`config.mk`:
```
export PLATFORM = ihp-sg13g2
export DESIGN_NAME = booth_seq_hilo_flat
export DESIGN_NICKNAME = d
export VERILOG_FILES = /design/src/rtl/booth_pkg.sv /design/src/rtl/booth_seq_hilo_if.sv /design/src/rtl/booth_step.sv /design/src/rtl/booth_seq_hilo.sv /design/src/flat_wrapper.sv
export SDC_FILE = /design/constraint.sdc
export NUM_CORES = 1
export LEC_CHECK = 0
export BUFFER_PORTS_ARGS = -buffer_cell sg13g2_buf_2
export CORE_MARGIN = 20
export CORE_UTILIZATION = 53
export DETAILED_ROUTE_END_ITERATION = 7
export HOLD_SLACK_MARGIN = 0.02
export PLACE_DENSITY = 0.88
export SLEW_MARGIN = 0
export SYNTH_ARGS = -nofsm -noshare
export SYNTH_HDL_FRONTEND = slang
export SYNTH_HIERARCHICAL = 1
export SYNTH_SLANG_ARGS = --single-unit
```
`constraint.sdc`:
```
create_clock -name clk -period 1.87 [get_ports clk]
set_input_delay 0.374 -clock clk [delete_from_list [all_inputs] [get_ports clk]]
set_output_delay 0.374 -clock clk [all_outputs]
set_load 0.01 [all_outputs]
```
`src/rtl/booth_pkg.sv`:
```
// Shared definitions for the sequential Booth HI/LO multiplier.
// Optional multiply-accumulate build: define BOOTH_MADD_EN.
package booth_pkg;
  localparam int WIDTH_DEF = 8;

  typedef enum logic [1:0] {
    IDLE  = 2'd0,
    RUN   = 2'd1,
    WRITE = 2'd2
  } state_t;

  // {Q[0], q_1} recoding pairs
  localparam logic [1:0] PAIR_ADD = 2'b01;
  localparam logic [1:0] PAIR_SUB = 2'b10;
endpackage

```
`src/rtl/booth_seq_hilo_if.sv`:
```
// Request/result bus of the Booth HI/LO multiplier.
// madd exists only when BOOTH_MADD_EN is defined.
interface booth_seq_hilo_if
  import booth_pkg::*;
#(
  parameter int WIDTH = WIDTH_DEF
);
  logic             start;
  logic [WIDTH-1:0] in_m;
  logic [WIDTH-1:0] in_q;
  logic             mthi_we;
  logic             mtlo_we;
  logic [WIDTH-1:0] wdata;
`ifdef BOOTH_MADD_EN
  logic             madd;
`endif
  logic             busy;
  logic             done;
  logic [WIDTH-1:0] hi;
  logic [WIDTH-1:0] lo;

  modport master (
    output start, in_m, in_q, mthi_we, mtlo_we, wdata,
`ifdef BOOTH_MADD_EN
    output madd,
`endif
    input  busy, done, hi, lo
  );

  modport slave (
    input  start, in_m, in_q, mthi_we, mtlo_we, wdata,
`ifdef BOOTH_MADD_EN
    input  madd,
`endif
    output busy, done, hi, lo
  );
endinterface

```
`src/rtl/booth_step.sv`:
```
// One radix-2 Booth iteration: add/subtract M by recoding pair, then
// arithmetic shift of {A,Q,q_1} right by one.
module booth_step
  import booth_pkg::*;
#(
  parameter int WIDTH = WIDTH_DEF
) (
  input  logic [WIDTH:0]   a,
  input  logic [WIDTH-1:0] q,
  input  logic             q_1,
  input  logic [WIDTH-1:0] m,
  output logic [WIDTH:0]   a_n,
  output logic [WIDTH-1:0] q_n,
  output logic             q1_n
);
  logic [WIDTH:0] m_ext;
  logic [WIDTH:0] sum;

  assign m_ext = {m[WIDTH-1], m};

  // Booth recoding: 01 adds M, 10 subtracts M, 00/11 pass A through
  always_comb begin
    sum = a;
    case ({q[0], q_1})
      PAIR_ADD: sum = a + m_ext;
      PAIR_SUB: sum = a - m_ext;
      default:  sum = a;
    endcase
  end

  assign a_n  = {sum[WIDTH], sum[WIDTH:1]};
  assign q_n  = {sum[0], q[WIDTH-1:1]};
  assign q1_n = q[0];
endmodule

```
`src/rtl/booth_seq_hilo.sv`:
```
// Multi-cycle signed Booth multiplier writing HI/LO, one step per clock.
// Define BOOTH_MADD_EN to accumulate the product into {hi,lo} on request.
module booth_seq_hilo
  import booth_pkg::*;
#(
  parameter int WIDTH = WIDTH_DEF
) (
  input logic              clk,
  input logic              rst_n,
  booth_seq_hilo_if.slave  bus
);
  localparam int CW = $clog2(WIDTH + 1);

  state_t           state;
  logic [WIDTH:0]   a;      // one extra bit so -M of the most negative M fits
  logic [WIDTH-1:0] q;
  logic             q_1;
  logic [WIDTH-1:0] m;
  logic [CW-1:0]    count;
  logic [WIDTH-1:0] hi_r, lo_r;
  logic             busy_r, done_r;
`ifdef BOOTH_MADD_EN
  logic             madd_r;
`endif

  logic [WIDTH:0]     a_n;
  logic [WIDTH-1:0]   q_n;
  logic               q1_n;
  logic [2*WIDTH-1:0] prod;

  booth_step #(.WIDTH(WIDTH)) u_step (
    .a(a), .q(q), .q_1(q_1), .m(m),
    .a_n(a_n), .q_n(q_n), .q1_n(q1_n)
  );

  assign prod = {a[WIDTH-1:0], q};

  // Control FSM plus datapath and architectural HI/LO registers
  always_ff @(posedge clk) begin
    if (!rst_n) begin
      state  <= IDLE;
      a      <= '0;
      q      <= '0;
      q_1    <= 1'b0;
      m      <= '0;
      count  <= '0;
      hi_r   <= '0;
      lo_r   <= '0;
      busy_r <= 1'b0;
      done_r <= 1'b0;
`ifdef BOOTH_MADD_EN
      madd_r <= 1'b0;
`endif
    end else begin
      done_r <= 1'b0;
      case (state)
        IDLE: begin
          // MTHI/MTLO land first; a same-cycle multiply overwrites later
          if (bus.mthi_we) hi_r <= bus.wdata;
          if (bus.mtlo_we) lo_r <= bus.wdata;
          if (bus.start) begin
            m      <= bus.in_m;
            q      <= bus.in_q;
            a      <= '0;
            q_1    <= 1'b0;
            count  <= CW'(WIDTH);
            busy_r <= 1'b1;
`ifdef BOOTH_MADD_EN
            madd_r <= bus.madd;
`endif
            state  <= RUN;
          end
        end
        RUN: begin
          a     <= a_n;
          q     <= q_n;
          q_1   <= q1_n;
          count <= count - CW'(1);
          if (count == CW'(1)) state <= WRITE;
        end
        WRITE: begin
`ifdef BOOTH_MADD_EN
          if (madd_r) {hi_r, lo_r} <= {hi_r, lo_r} + prod;
          else        {hi_r, lo_r} <= prod;
`else
          {hi_r, lo_r} <= prod;
`endif
          done_r <= 1'b1;
          busy_r <= 1'b0;
          state  <= IDLE;
        end
        default: state <= IDLE;
      endcase
    end
  end

  assign bus.busy = busy_r;
  assign bus.done = done_r;
  assign bus.hi   = hi_r;
  assign bus.lo   = lo_r;
endmodule

```
`src/flat_wrapper.sv`:
```
// flat-port wrapper written by rule: the top's interface ports become plain ports
module booth_seq_hilo_flat import booth_pkg::*;
#(
  parameter int WIDTH = WIDTH_DEF
)
  (clk, rst_n, bus_start, bus_in_m, bus_in_q, bus_mthi_we, bus_mtlo_we, bus_wdata, bus_busy, bus_done, bus_hi, bus_lo);
  booth_seq_hilo_if #(.WIDTH(WIDTH)) bus_i ();
  input logic clk;
  input logic rst_n;
  input wire logic [$bits(bus_i.start)-1:0] bus_start;
  input wire logic [$bits(bus_i.in_m)-1:0] bus_in_m;
  input wire logic [$bits(bus_i.in_q)-1:0] bus_in_q;
  input wire logic [$bits(bus_i.mthi_we)-1:0] bus_mthi_we;
  input wire logic [$bits(bus_i.mtlo_we)-1:0] bus_mtlo_we;
  input wire logic [$bits(bus_i.wdata)-1:0] bus_wdata;
  output wire logic [$bits(bus_i.busy)-1:0] bus_busy;
  output wire logic [$bits(bus_i.done)-1:0] bus_done;
  output wire logic [$bits(bus_i.hi)-1:0] bus_hi;
  output wire logic [$bits(bus_i.lo)-1:0] bus_lo;
  assign bus_i.start = bus_start;
  assign bus_i.in_m = bus_in_m;
  assign bus_i.in_q = bus_in_q;
  assign bus_i.mthi_we = bus_mthi_we;
  assign bus_i.mtlo_we = bus_mtlo_we;
  assign bus_i.wdata = bus_wdata;
  assign bus_busy = bus_i.busy;
  assign bus_done = bus_i.done;
  assign bus_hi = bus_i.hi;
  assign bus_lo = bus_i.lo;
  booth_seq_hilo #(.WIDTH(WIDTH)) u_core (.clk(clk), .rst_n(rst_n), .bus(bus_i));
endmodule
```
==> results of run 1 <==
-- flip-flops by register name (all words and copies together), names as in the netlist --
name and cells:
u_core/state 2, u_core/a 9, u_core/bus.hi 8, u_core/m 8, u_core/bus.busy 1, u_core/bus.lo 8, u_core/q 8, u_core/q_1 1
u_core/bus.done 1, u_core/count 4
-- cell type report --
cell class                 count  area [um^2]  share of cell area
multi-input combinational    317         3000               0.428
sequential                    50         2460               0.351
timing repair buffer         113          945               0.135
tie                           50          363              0.0518
clock buffer                   9          131              0.0187
inverter                      13         72.6              0.0104
clock inverter                 6         32.7             0.00467
-- worst max path at each step --
stage                     cells past startpoint           to  slack [ps]   startpoint
after floorplan                              13  u_core/a[8]         -40  u_core/m[0]
after global placement                       12  u_core/a[6]          50  u_core/q[0]
after detailed placement                     12  u_core/a[7]        -100  u_core/q[0]
after CTS                                    13  u_core/a[7]           1   u_core/q_1
after global routing                         14  u_core/a[7]        -160  u_core/m[1]
final                                        16  u_core/a[4]         -50  u_core/m[1]
-- worst min-delay path, cell delays in order --
cell and delay, ps:
buf_2 60, nand2_1 30, a21oi_1 50
-- power breakdown --
group / switching (W) / internal (W) / total [W]
clock: 0.000248 / 0.000187 / 0.000435
combinational: 0.000304 / 0.000239 / 0.000543
sequential: 0.0000444 / 0.00154 / 0.00158
-- cells by family (layout without fill, tap and decap cells) --
| logic type | Yosys count | in the layout | share of synthesized area |
|---|---|---|---|
| buf+inv | 45 | 141 | 0.0741 |
| xor+xnor | 15 | 15 | 0.0370 |
| compound gates | 126 | 126 | 0.212 |
| other cells | 1 | 50 | 0.00123 |
| mux | 2 | 2 | 0.00617 |
| flops | 50 | 50 | 0.417 |
| simple gates | 174 | 174 | 0.253 |
-- metrics by stage --
step                      total power (W)  worst slack, ps  cells
after floorplan                   0.00195            -38.3    462
after global placement            0.00205             45.9    525
after detailed placement          0.00208            -99.8    525
after CTS                         0.00253             1.19    550
after global routing              0.00267             -165    558
final                             0.00256            -54.5    558
-- routing by layer --
metal,up-vias,GRT usage
Metal5,-,0
Metal1,1690,-
Metal2,1499,0.222
Metal3,137,0.102
Metal4,0,0.000435
-- Yosys cell counts, types with 4 or more instances --
cell       n
a21o_1     7
a21oi_1   47
a221oi_1   9
a22oi_1   15
and3_1     5
buf_1     18
buf_2      7
buf_8      4
dfrbpq_1  50
inv_1     12
nand2_1   37
nand2b_1  24
nand3_1    6
nor2_1    65
nor2b_1    5
nor3_1     7
o21ai_1   48
or2_1      4
xnor2_1   10
xor2_1     5
-- repair_timing --
action | CTS | global route
setup buffers | 11 | 11
gates resized for setup | 8 | 6
pin swaps | 9 | 12
endpoints found under the setup margin | 4 | 6
==> run metrics, run 1 <==
most frequent cells in the layout=nor2_1, buf_1, buf_2; global-route wire length before repair=just under 20000 um; CP Class=reg -> reg; vias in the first global route=3147; cell family with most CP delay=compound AO/OA/AOI/OAI gates; Metal2 wire length=6900 um; Tmin final=1920 ps; worst hold endpoint=u_core/m[7]; CP Launch Type=flip-flop; Cells after Synth=413; Skew-Pair Late Insertion Delay=240 ps; RR Startpoint=u_core/m[1]; Final Routed Wirelength=12200 um; CP peak stage delay=around 210 ps; diode count=0; dominant cell type by area after synthesis=dfrbpq_1; most common cell after layout, fill and taps aside=nor2_1; Synth Register Bits=50; worst-case reg-to-reg path depth=16; DRC viols=0; unrepaired setup endpoints after global routing=yes; Pins Over Slew Limit=0; Avg Cell Area, Syn=14.2 um^2; Hold Path Depth=3; top sig layer=Metal4; Metal3 wire length=4600 um; CP endpoint kind=flip-flop; failing checks=setup timing; post-detailed-route count of antenna-violating nets=0; Die Height=145 um; Fin. Hold Viols=0; final setup fails=3; Yosys cell types=35; # rows=27; cell-by-cell trace of the critical path=buf_2, nand2b_1, a21o_1, nand3_1, a221oi_1, buf_2, buf_2, buf_8, a21o_1, mux2_1, a221oi_1, buf_1, o21ai_1, and3_1, a22oi_1, nor2_1; clock skew=8.88 ps; Slowest-stage cell, CP=dfrbpq_2; Tcrit/Tclk final=1.03; post-place instance area=between 6000 and 7000 um^2; First DRT Iteration DRCs=291; power per cell area=between 300 and 400 nW/um^2; Metal4 Routed Length=roughly 660 um; sequential area share after synthesis=0.417; IO Port Bufs=46; Ys Warns=5; Synth area leaders=dfrbpq_1, nor2_1, o21ai_1, a21oi_1, nand2_1; post-route cell area=around 7000 um^2; Clock Pin Slew Worst Setup and Hold Paths=60 ps; Worst R2R Setup Slack=-50 ps; Slew HR=0.888; critical path arrival=2050 ps; initial antenna violation count=0; CP most frequent cell=buf_2; initial core utilization=0.548; CTS root buf=buf_4; I/O pins=47; # hold bufs at CTS=0; final RePlAce weighted congestion=0.483; largest net degree at the start of global routing=9; Synth Flop Type=dfrbpq_1; setup total negative slack=-90.2 ps; max-fanout violation count=0; 1st-pass router iterations=5; mapped cell area=5880 um^2; status=finished with violations; Layout area overhead=19.0%; Critical R2R Capture=u_core/a[4]; share of the synthesized area in the top cell type=0.417; H-tree Lvls=3; fmax=0.520 GHz; fill count=561; WL/cell=21.8 um; core area=10700 um^2; measured slew at the worst slew-check pin=around 280 ps; WP data required=roughly 2000 ps; Post-DP HPWL=9440 um; CTS tree=built; Well Taps=0; GRT Total Usage=0.0773; Die X=145 um; clk sinks=50; TritonCTS buffer count=9; grt total ovfl=0; Buf+Inv Stages, Crit Path=5; # Max-Cap Violations=0; Leak Pwr=265 nW; utilization after layout=0.652; # nets final=583; WHS=302 ps; Worst Min Path Start=bus_in_m[7]; Final WS setup=-54.5 ps; vias per cell=5.96; share of layout cells above drive strength 1=0.140; crit path max fanout=5; vias post-DR=3326; largest buffer count on any clock path=2; Hold Path Class=in -> reg; die area=21100 um^2; worst vdd rail ir drop=3.82 mV
No activity file was read; power rests on OpenSTA's default activity.
==> run 2, diff against run 1 <==
CELL_PAD_IN_SITES_DETAIL_PLACEMENT = 1   (was unset)
CELL_PAD_IN_SITES_GLOBAL_PLACEMENT = 1   (was unset)
CORE_UTILIZATION = 41   (was 53)
==> run 2 against run 1 <==
  * The flow still finishes with violations (setup timing)
  * Utilization decreased by 13 points
  * Combinational power increased by 0.9%
  * Critical path depth decreased by 3
  * Critical path type unchanged
  * Critical endpoint is now u_core/a[8]
==> run metrics, run 2 (synthesis gave the netlist of run 1 again) <==
status=finished with violations; failing checks=setup timing; core area=13600 um^2 (+26%); IO Port Bufs=46 (unchanged); # hold bufs at CTS=0 (unchanged); post-detailed-route count of antenna-violating nets=0 (unchanged); # Max-Cap Violations=0 (unchanged); initial core utilization=0.434 (-0.114); measured slew at the worst slew-check pin=326 ps (+44.6 ps); vias in the first global route=3366 (+7.0%); Slew HR=0.870 (-0.0178); Skew-Pair Late Insertion Delay=240 ps (about the same); fmax=0.516 GHz (-0.66%); 1st-pass router iterations=4 (-1); global-route wire length before repair=21700 um (+13%); diode count=0 (unchanged); clk sinks=50 (unchanged); Leak Pwr=364 nW (+37%); critical path arrival=2060 ps (about the same); critical path startpoint=u_core/q[0]; power per cell area=364 nW/um^2 (-0.49%); WP data required=1990 ps (about the same); CP Class=reg -> reg; Worst R2R Setup Slack=-70 ps (about the same); grt total ovfl=0 (unchanged); max reg flops=9 (unchanged); # nets final=586 (+0.51%); vias post-DR=3274 (-1.6%); Post-DP HPWL=10500 um (+11%); Tcrit/Tclk final=1.04 (+0.00682); Tmin final=1940 ps (+12.7 ps); # rows=30 (+11%); Final WS setup=-67.3 ps (-12.7 ps); H-tree Lvls=3 (unchanged); Hold Path Class=reg -> reg; largest buffer count on any clock path=2 (unchanged); CP Launch Type=flip-flop; vias per cell=5.84 (-2.1%); First DRT Iteration DRCs=180 (-38%); CTS tree=built; largest net degree at the start of global routing=9 (unchanged); Well Taps=0 (unchanged); RR Startpoint=u_core/q[0]; final RePlAce weighted congestion=0.488 (+1.0%); max-fanout violation count=0 (unchanged); worst vdd rail ir drop=4.25 mV (+11%); die area=25500 um^2 (+21%); pre-CTS setup slack=-85.0 ps (+14.7 ps); initial antenna violation count=0 (unchanged); Final Routed Wirelength=13700 um (+13%); CP endpoint kind=flip-flop; CTS root buf=buf_4; I/O pins=47 (unchanged); DRC viols=0 (unchanged); Most flops, register=u_core/a; clock skew=4.48 ps (-4.40 ps); Layout area overhead=19.8%; Pins Over Slew Limit=0 (unchanged); TritonCTS buffer count=9 (unchanged); post-place instance area=6650 um^2 (unchanged); GRT Total Usage=0.0731 (-0.00419); post-route cell area=7050 um^2 (+0.67%); Fin. Hold Viols=0 (unchanged); WL/cell=24.5 um (+12%); most frequent cells in the layout=nor2_1, buf_1, buf_2; Die X=160 um (+9.9%); WHS=300 ps (-2.05 ps); share of layout cells above drive strength 1=0.150 (+0.00995); crit path max fanout=7 (+2); Clock Pin Slew Worst Setup and Hold Paths=50 ps (about the same); Die Height=160 um (+9.9%); Worst Min Path Start=u_core/q[5]; final setup fails=4 (+1); unrepaired setup endpoints after global routing=yes
-- run 2: final timing paths --
path | end | cells past startpoint
setup / recovery | u_core/a[8] | 13
hold / removal | u_core/q[4] | 2
setup reg to reg | u_core/a[8] | 13
hold reg to reg | u_core/q[4] | 2
-- run 2: final cells by class --
type / count / area [um^2]
Clock inverter: 6 / 32.7
Inverter: 13 / 72.6
Clock buffer: 9 / 131
Fill cell: 1042 / 6510
Multi-Input combinational cell: 317 / 3020
Timing Repair Buffer: 116 / 967
Sequential cell: 50 / 2460
Tie cell: 50 / 363
-- run 2: critical path, cell delays in order (launching register included) --
cell and delay (ps):
dfrbpq_2 200, nor2b_2 150, buf_1 110, or3_1 110, nand2_2 70, a221oi_1 220
a221oi_1 150, nor4_2 170, buf_8 120, o21ai_1 80, a221oi_1 180, nand3_1 140
a22oi_1 100, nor2_1 50
-- run 2: report_power, final --
part,internal (W),total [W],switching [W]
Clock,0.000187,0.000433,0.000245
Sequential,0.00154,0.00158,0.0000449
Combinational,0.000234,0.000548,0.000315
Total,0.00196,0.00257,0.000605
-- run 2: layer usage --
metal	part of all wire	wire (um)	track usage
Metal2	0.58	7960	0.203
Metal3	0.38	5170	0.100
Metal4	0.045	620	0.00176
Metal5	0	0	0
-- run 2: repair_timing --
action,in CTS,in global routing
setup buffers,19,9
pin swaps,10,15
endpoints found under the setup margin,5,7
resized for setup,11,9
-- run 2: through the flow --
step / util / power, W / TNS (ps) / cells
6_report: 0.520 / 0.00257 / -173 / 561
3_5_place_dp: 0.490 / 0.00210 / -201 / 523
3_3_place_gp: 0.490 / 0.00207 / 0 / 523
2_1_floorplan: - / 0.00195 / -38.3 / 462
5_1_grt: 0.520 / 0.00270 / -989 / 561
4_1_cts: 0.514 / 0.00256 / 0 / 556
==> run 3, diff against run 2 <==
CORE_UTILIZATION = 46   (was 41)
PLACE_DENSITY = 0.92   (was 0.88)
clock period = 2.2 ns   (was 1.87 ns; I/O delays follow)
==> run 3 against run 2 <==
  * Via count shrank 3.9%
  * Critical path depth grew 2
  * The run now ends clean
  * Power shrank 17%
==> run metrics, run 3 (synthesis gave the netlist of run 1 again) <==
CTS tree=built; GR Layer Usage Metal2=0.209 (+0.00526); # rows=29 (-3.3%); final setup fails=0 (-4); post-route insts no fill=533 (-5.0%); post-detailed-route count of antenna-violating nets=0 (unchanged); Tmin final=2020 ps (+84.4 ps); grt total ovfl=0 (unchanged); # hold bufs at CTS=0 (unchanged); Hold Path Class=reg -> reg; measured slew at the worst slew-check pin=295 ps (-30.9 ps); Skew-Pair Late Insertion Delay=230 ps (about the same); pre-CTS setup slack=85.8 ps (+171 ps); Final Routed Wirelength=12700 um (-7.5%); fill count=931 (-11%); worst vdd rail ir drop=2.71 mV (-36%); diode count=0 (unchanged); max reg flops=9 (unchanged); setup total negative slack=0 ps (+173 ps); initial core utilization=0.476 (+0.0417); clock skew=5.77 ps (+1.29 ps); CP Class=reg -> reg; Fin. Hold Viols=0 (unchanged); clk sinks=50 (unchanged); core area=12400 um^2 (-8.8%); Tcrit/Tclk final=0.919 (-0.117); Pins Over Slew Limit=0 (unchanged); largest net degree at the start of global routing=9 (unchanged); CP endpoint kind=flip-flop; most frequent cells in the layout=nor2_1, dfrbpq_1, tiehi; Well Taps=0 (unchanged); initial antenna violation count=0 (unchanged); most used routing layer=Metal2; vias per cell=5.90 (+1.1%); Layout area overhead=15.0%; share of layout cells above drive strength 1=0.124 (-0.0259); 1st-pass router iterations=4 (unchanged); GRT Total Usage=0.0740 (+0.000897); CP Launch Type=flip-flop; WL/cell=23.8 um (-2.7%); fmax=0.495 GHz (-4.2%); I/O pins=47 (unchanged); final RePlAce weighted congestion=0.495 (+1.4%); placed insts=513 (-1.9%); total power=0.00214 W (-17%); # Max-Cap Violations=0 (unchanged); Leak Pwr=315 nW (-13%); Metal4 GRT Util=0.000780 (-0.000984); Most flops, register=u_core/a; status=complete, no violations; H-tree Lvls=3 (unchanged); largest buffer count on any clock path=2 (unchanged); vias post-DR=3146 (-3.9%); unrepaired setup endpoints after global routing=no; Slew HR=0.882 (+0.0123); global-route wire length before repair=20400 um (-5.9%); CTS root buf=buf_4; die area=23400 um^2 (-8.2%); DRC viols=0 (unchanged); Die Height=153 um (-4.2%); max-fanout violation count=0 (unchanged); crit path max fanout=7 (unchanged); WP data required=2310 ps (+320 ps); power per cell area=316 nW/um^2 (-13%); Final WS setup=178 ps (+246 ps); TritonCTS buffer count=9 (unchanged); utilization after layout=0.547 (+0.0269); most common cell after layout, fill and taps aside=nor2_1; Clock Pin Slew Worst Setup and Hold Paths=50 ps (about the same); First DRT Iteration DRCs=175 (-2.8%); Post-DP HPWL=10300 um (-1.8%); vias in the first global route=3292 (-2.2%); Metal3 Use GR=0.100 (+0.000202); Die X=153 um (-4.2%); IO Port Bufs=46 (unchanged); critical path arrival=2130 ps (+70 ps); # nets final=558 (-4.8%)
-- run 3: path summary, 6_finish.rpt --
path                    start          end  slack (ps)  depth (start not counted)
hold / removal    u_core/q[5]  u_core/q[4]         310                          2
hold reg to reg   u_core/q[5]  u_core/q[4]         310                          2
setup / recovery  u_core/m[0]  u_core/a[7]         180                         15
setup reg to reg  u_core/m[0]  u_core/a[7]         180                         15
-- run 3: layout make-up --
| class | count | area, um^2 | share of cell area |
|---|---|---|---|
| inverters | 13 | 72.6 | 0.0107 |
| multi-input cells | 317 | 2990 | 0.442 |
| clock buffers | 9 | 131 | 0.0193 |
| repair buffers | 88 | 726 | 0.107 |
| tie cells | 50 | 363 | 0.0537 |
| clock inverters | 6 | 32.7 | 0.00483 |
| flip-flops and latches | 50 | 2450 | 0.362 |
-- run 3: where the power goes --
part           switching (W)  internal, W  total, W
Clock               0.000207     0.000159  0.000367
Combinational       0.000251     0.000173  0.000424
Sequential         0.0000385      0.00131   0.00135
-- run 3: timing repair --
item / CTS / global route
setup buffers: 0 / 5
resized for setup: 0 / 0
setup endpoints to repair: 0 / 4
-- run 3: worst max-delay path, stage by stage, from the launching register on --
cell	delay, ps
dfrbpq_1	210
buf_1	140
nand2b_1	120
a21o_1	130
nand3_1	60
buf_1	110
nand2_1	140
a221oi_1	190
nor4_2	70
buf_2	120
buf_1	100
o21ai_1	130
a21o_1	130
nand3_1	110
a22oi_1	100
nor2_1	50
-- run 3: metal layers --
| layer | wire length (um) | part of all wire |
|---|---|---|
| Metal2 | 7630 | 0.60 |
| Metal3 | 4790 | 0.38 |
| Metal4 | 291 | 0.023 |
| Metal5 | 0 | 0 |
-- run 3: per-stage QoR --
stage | area (um^2) | hold slack, ps
2_1_floorplan | 6240 | 292
4_1_cts | 6720 | 306
3_5_place_dp | 6560 | 290
6_report | 6760 | 308
3_3_place_gp | 6560 | 287
5_1_grt | 6760 | 334
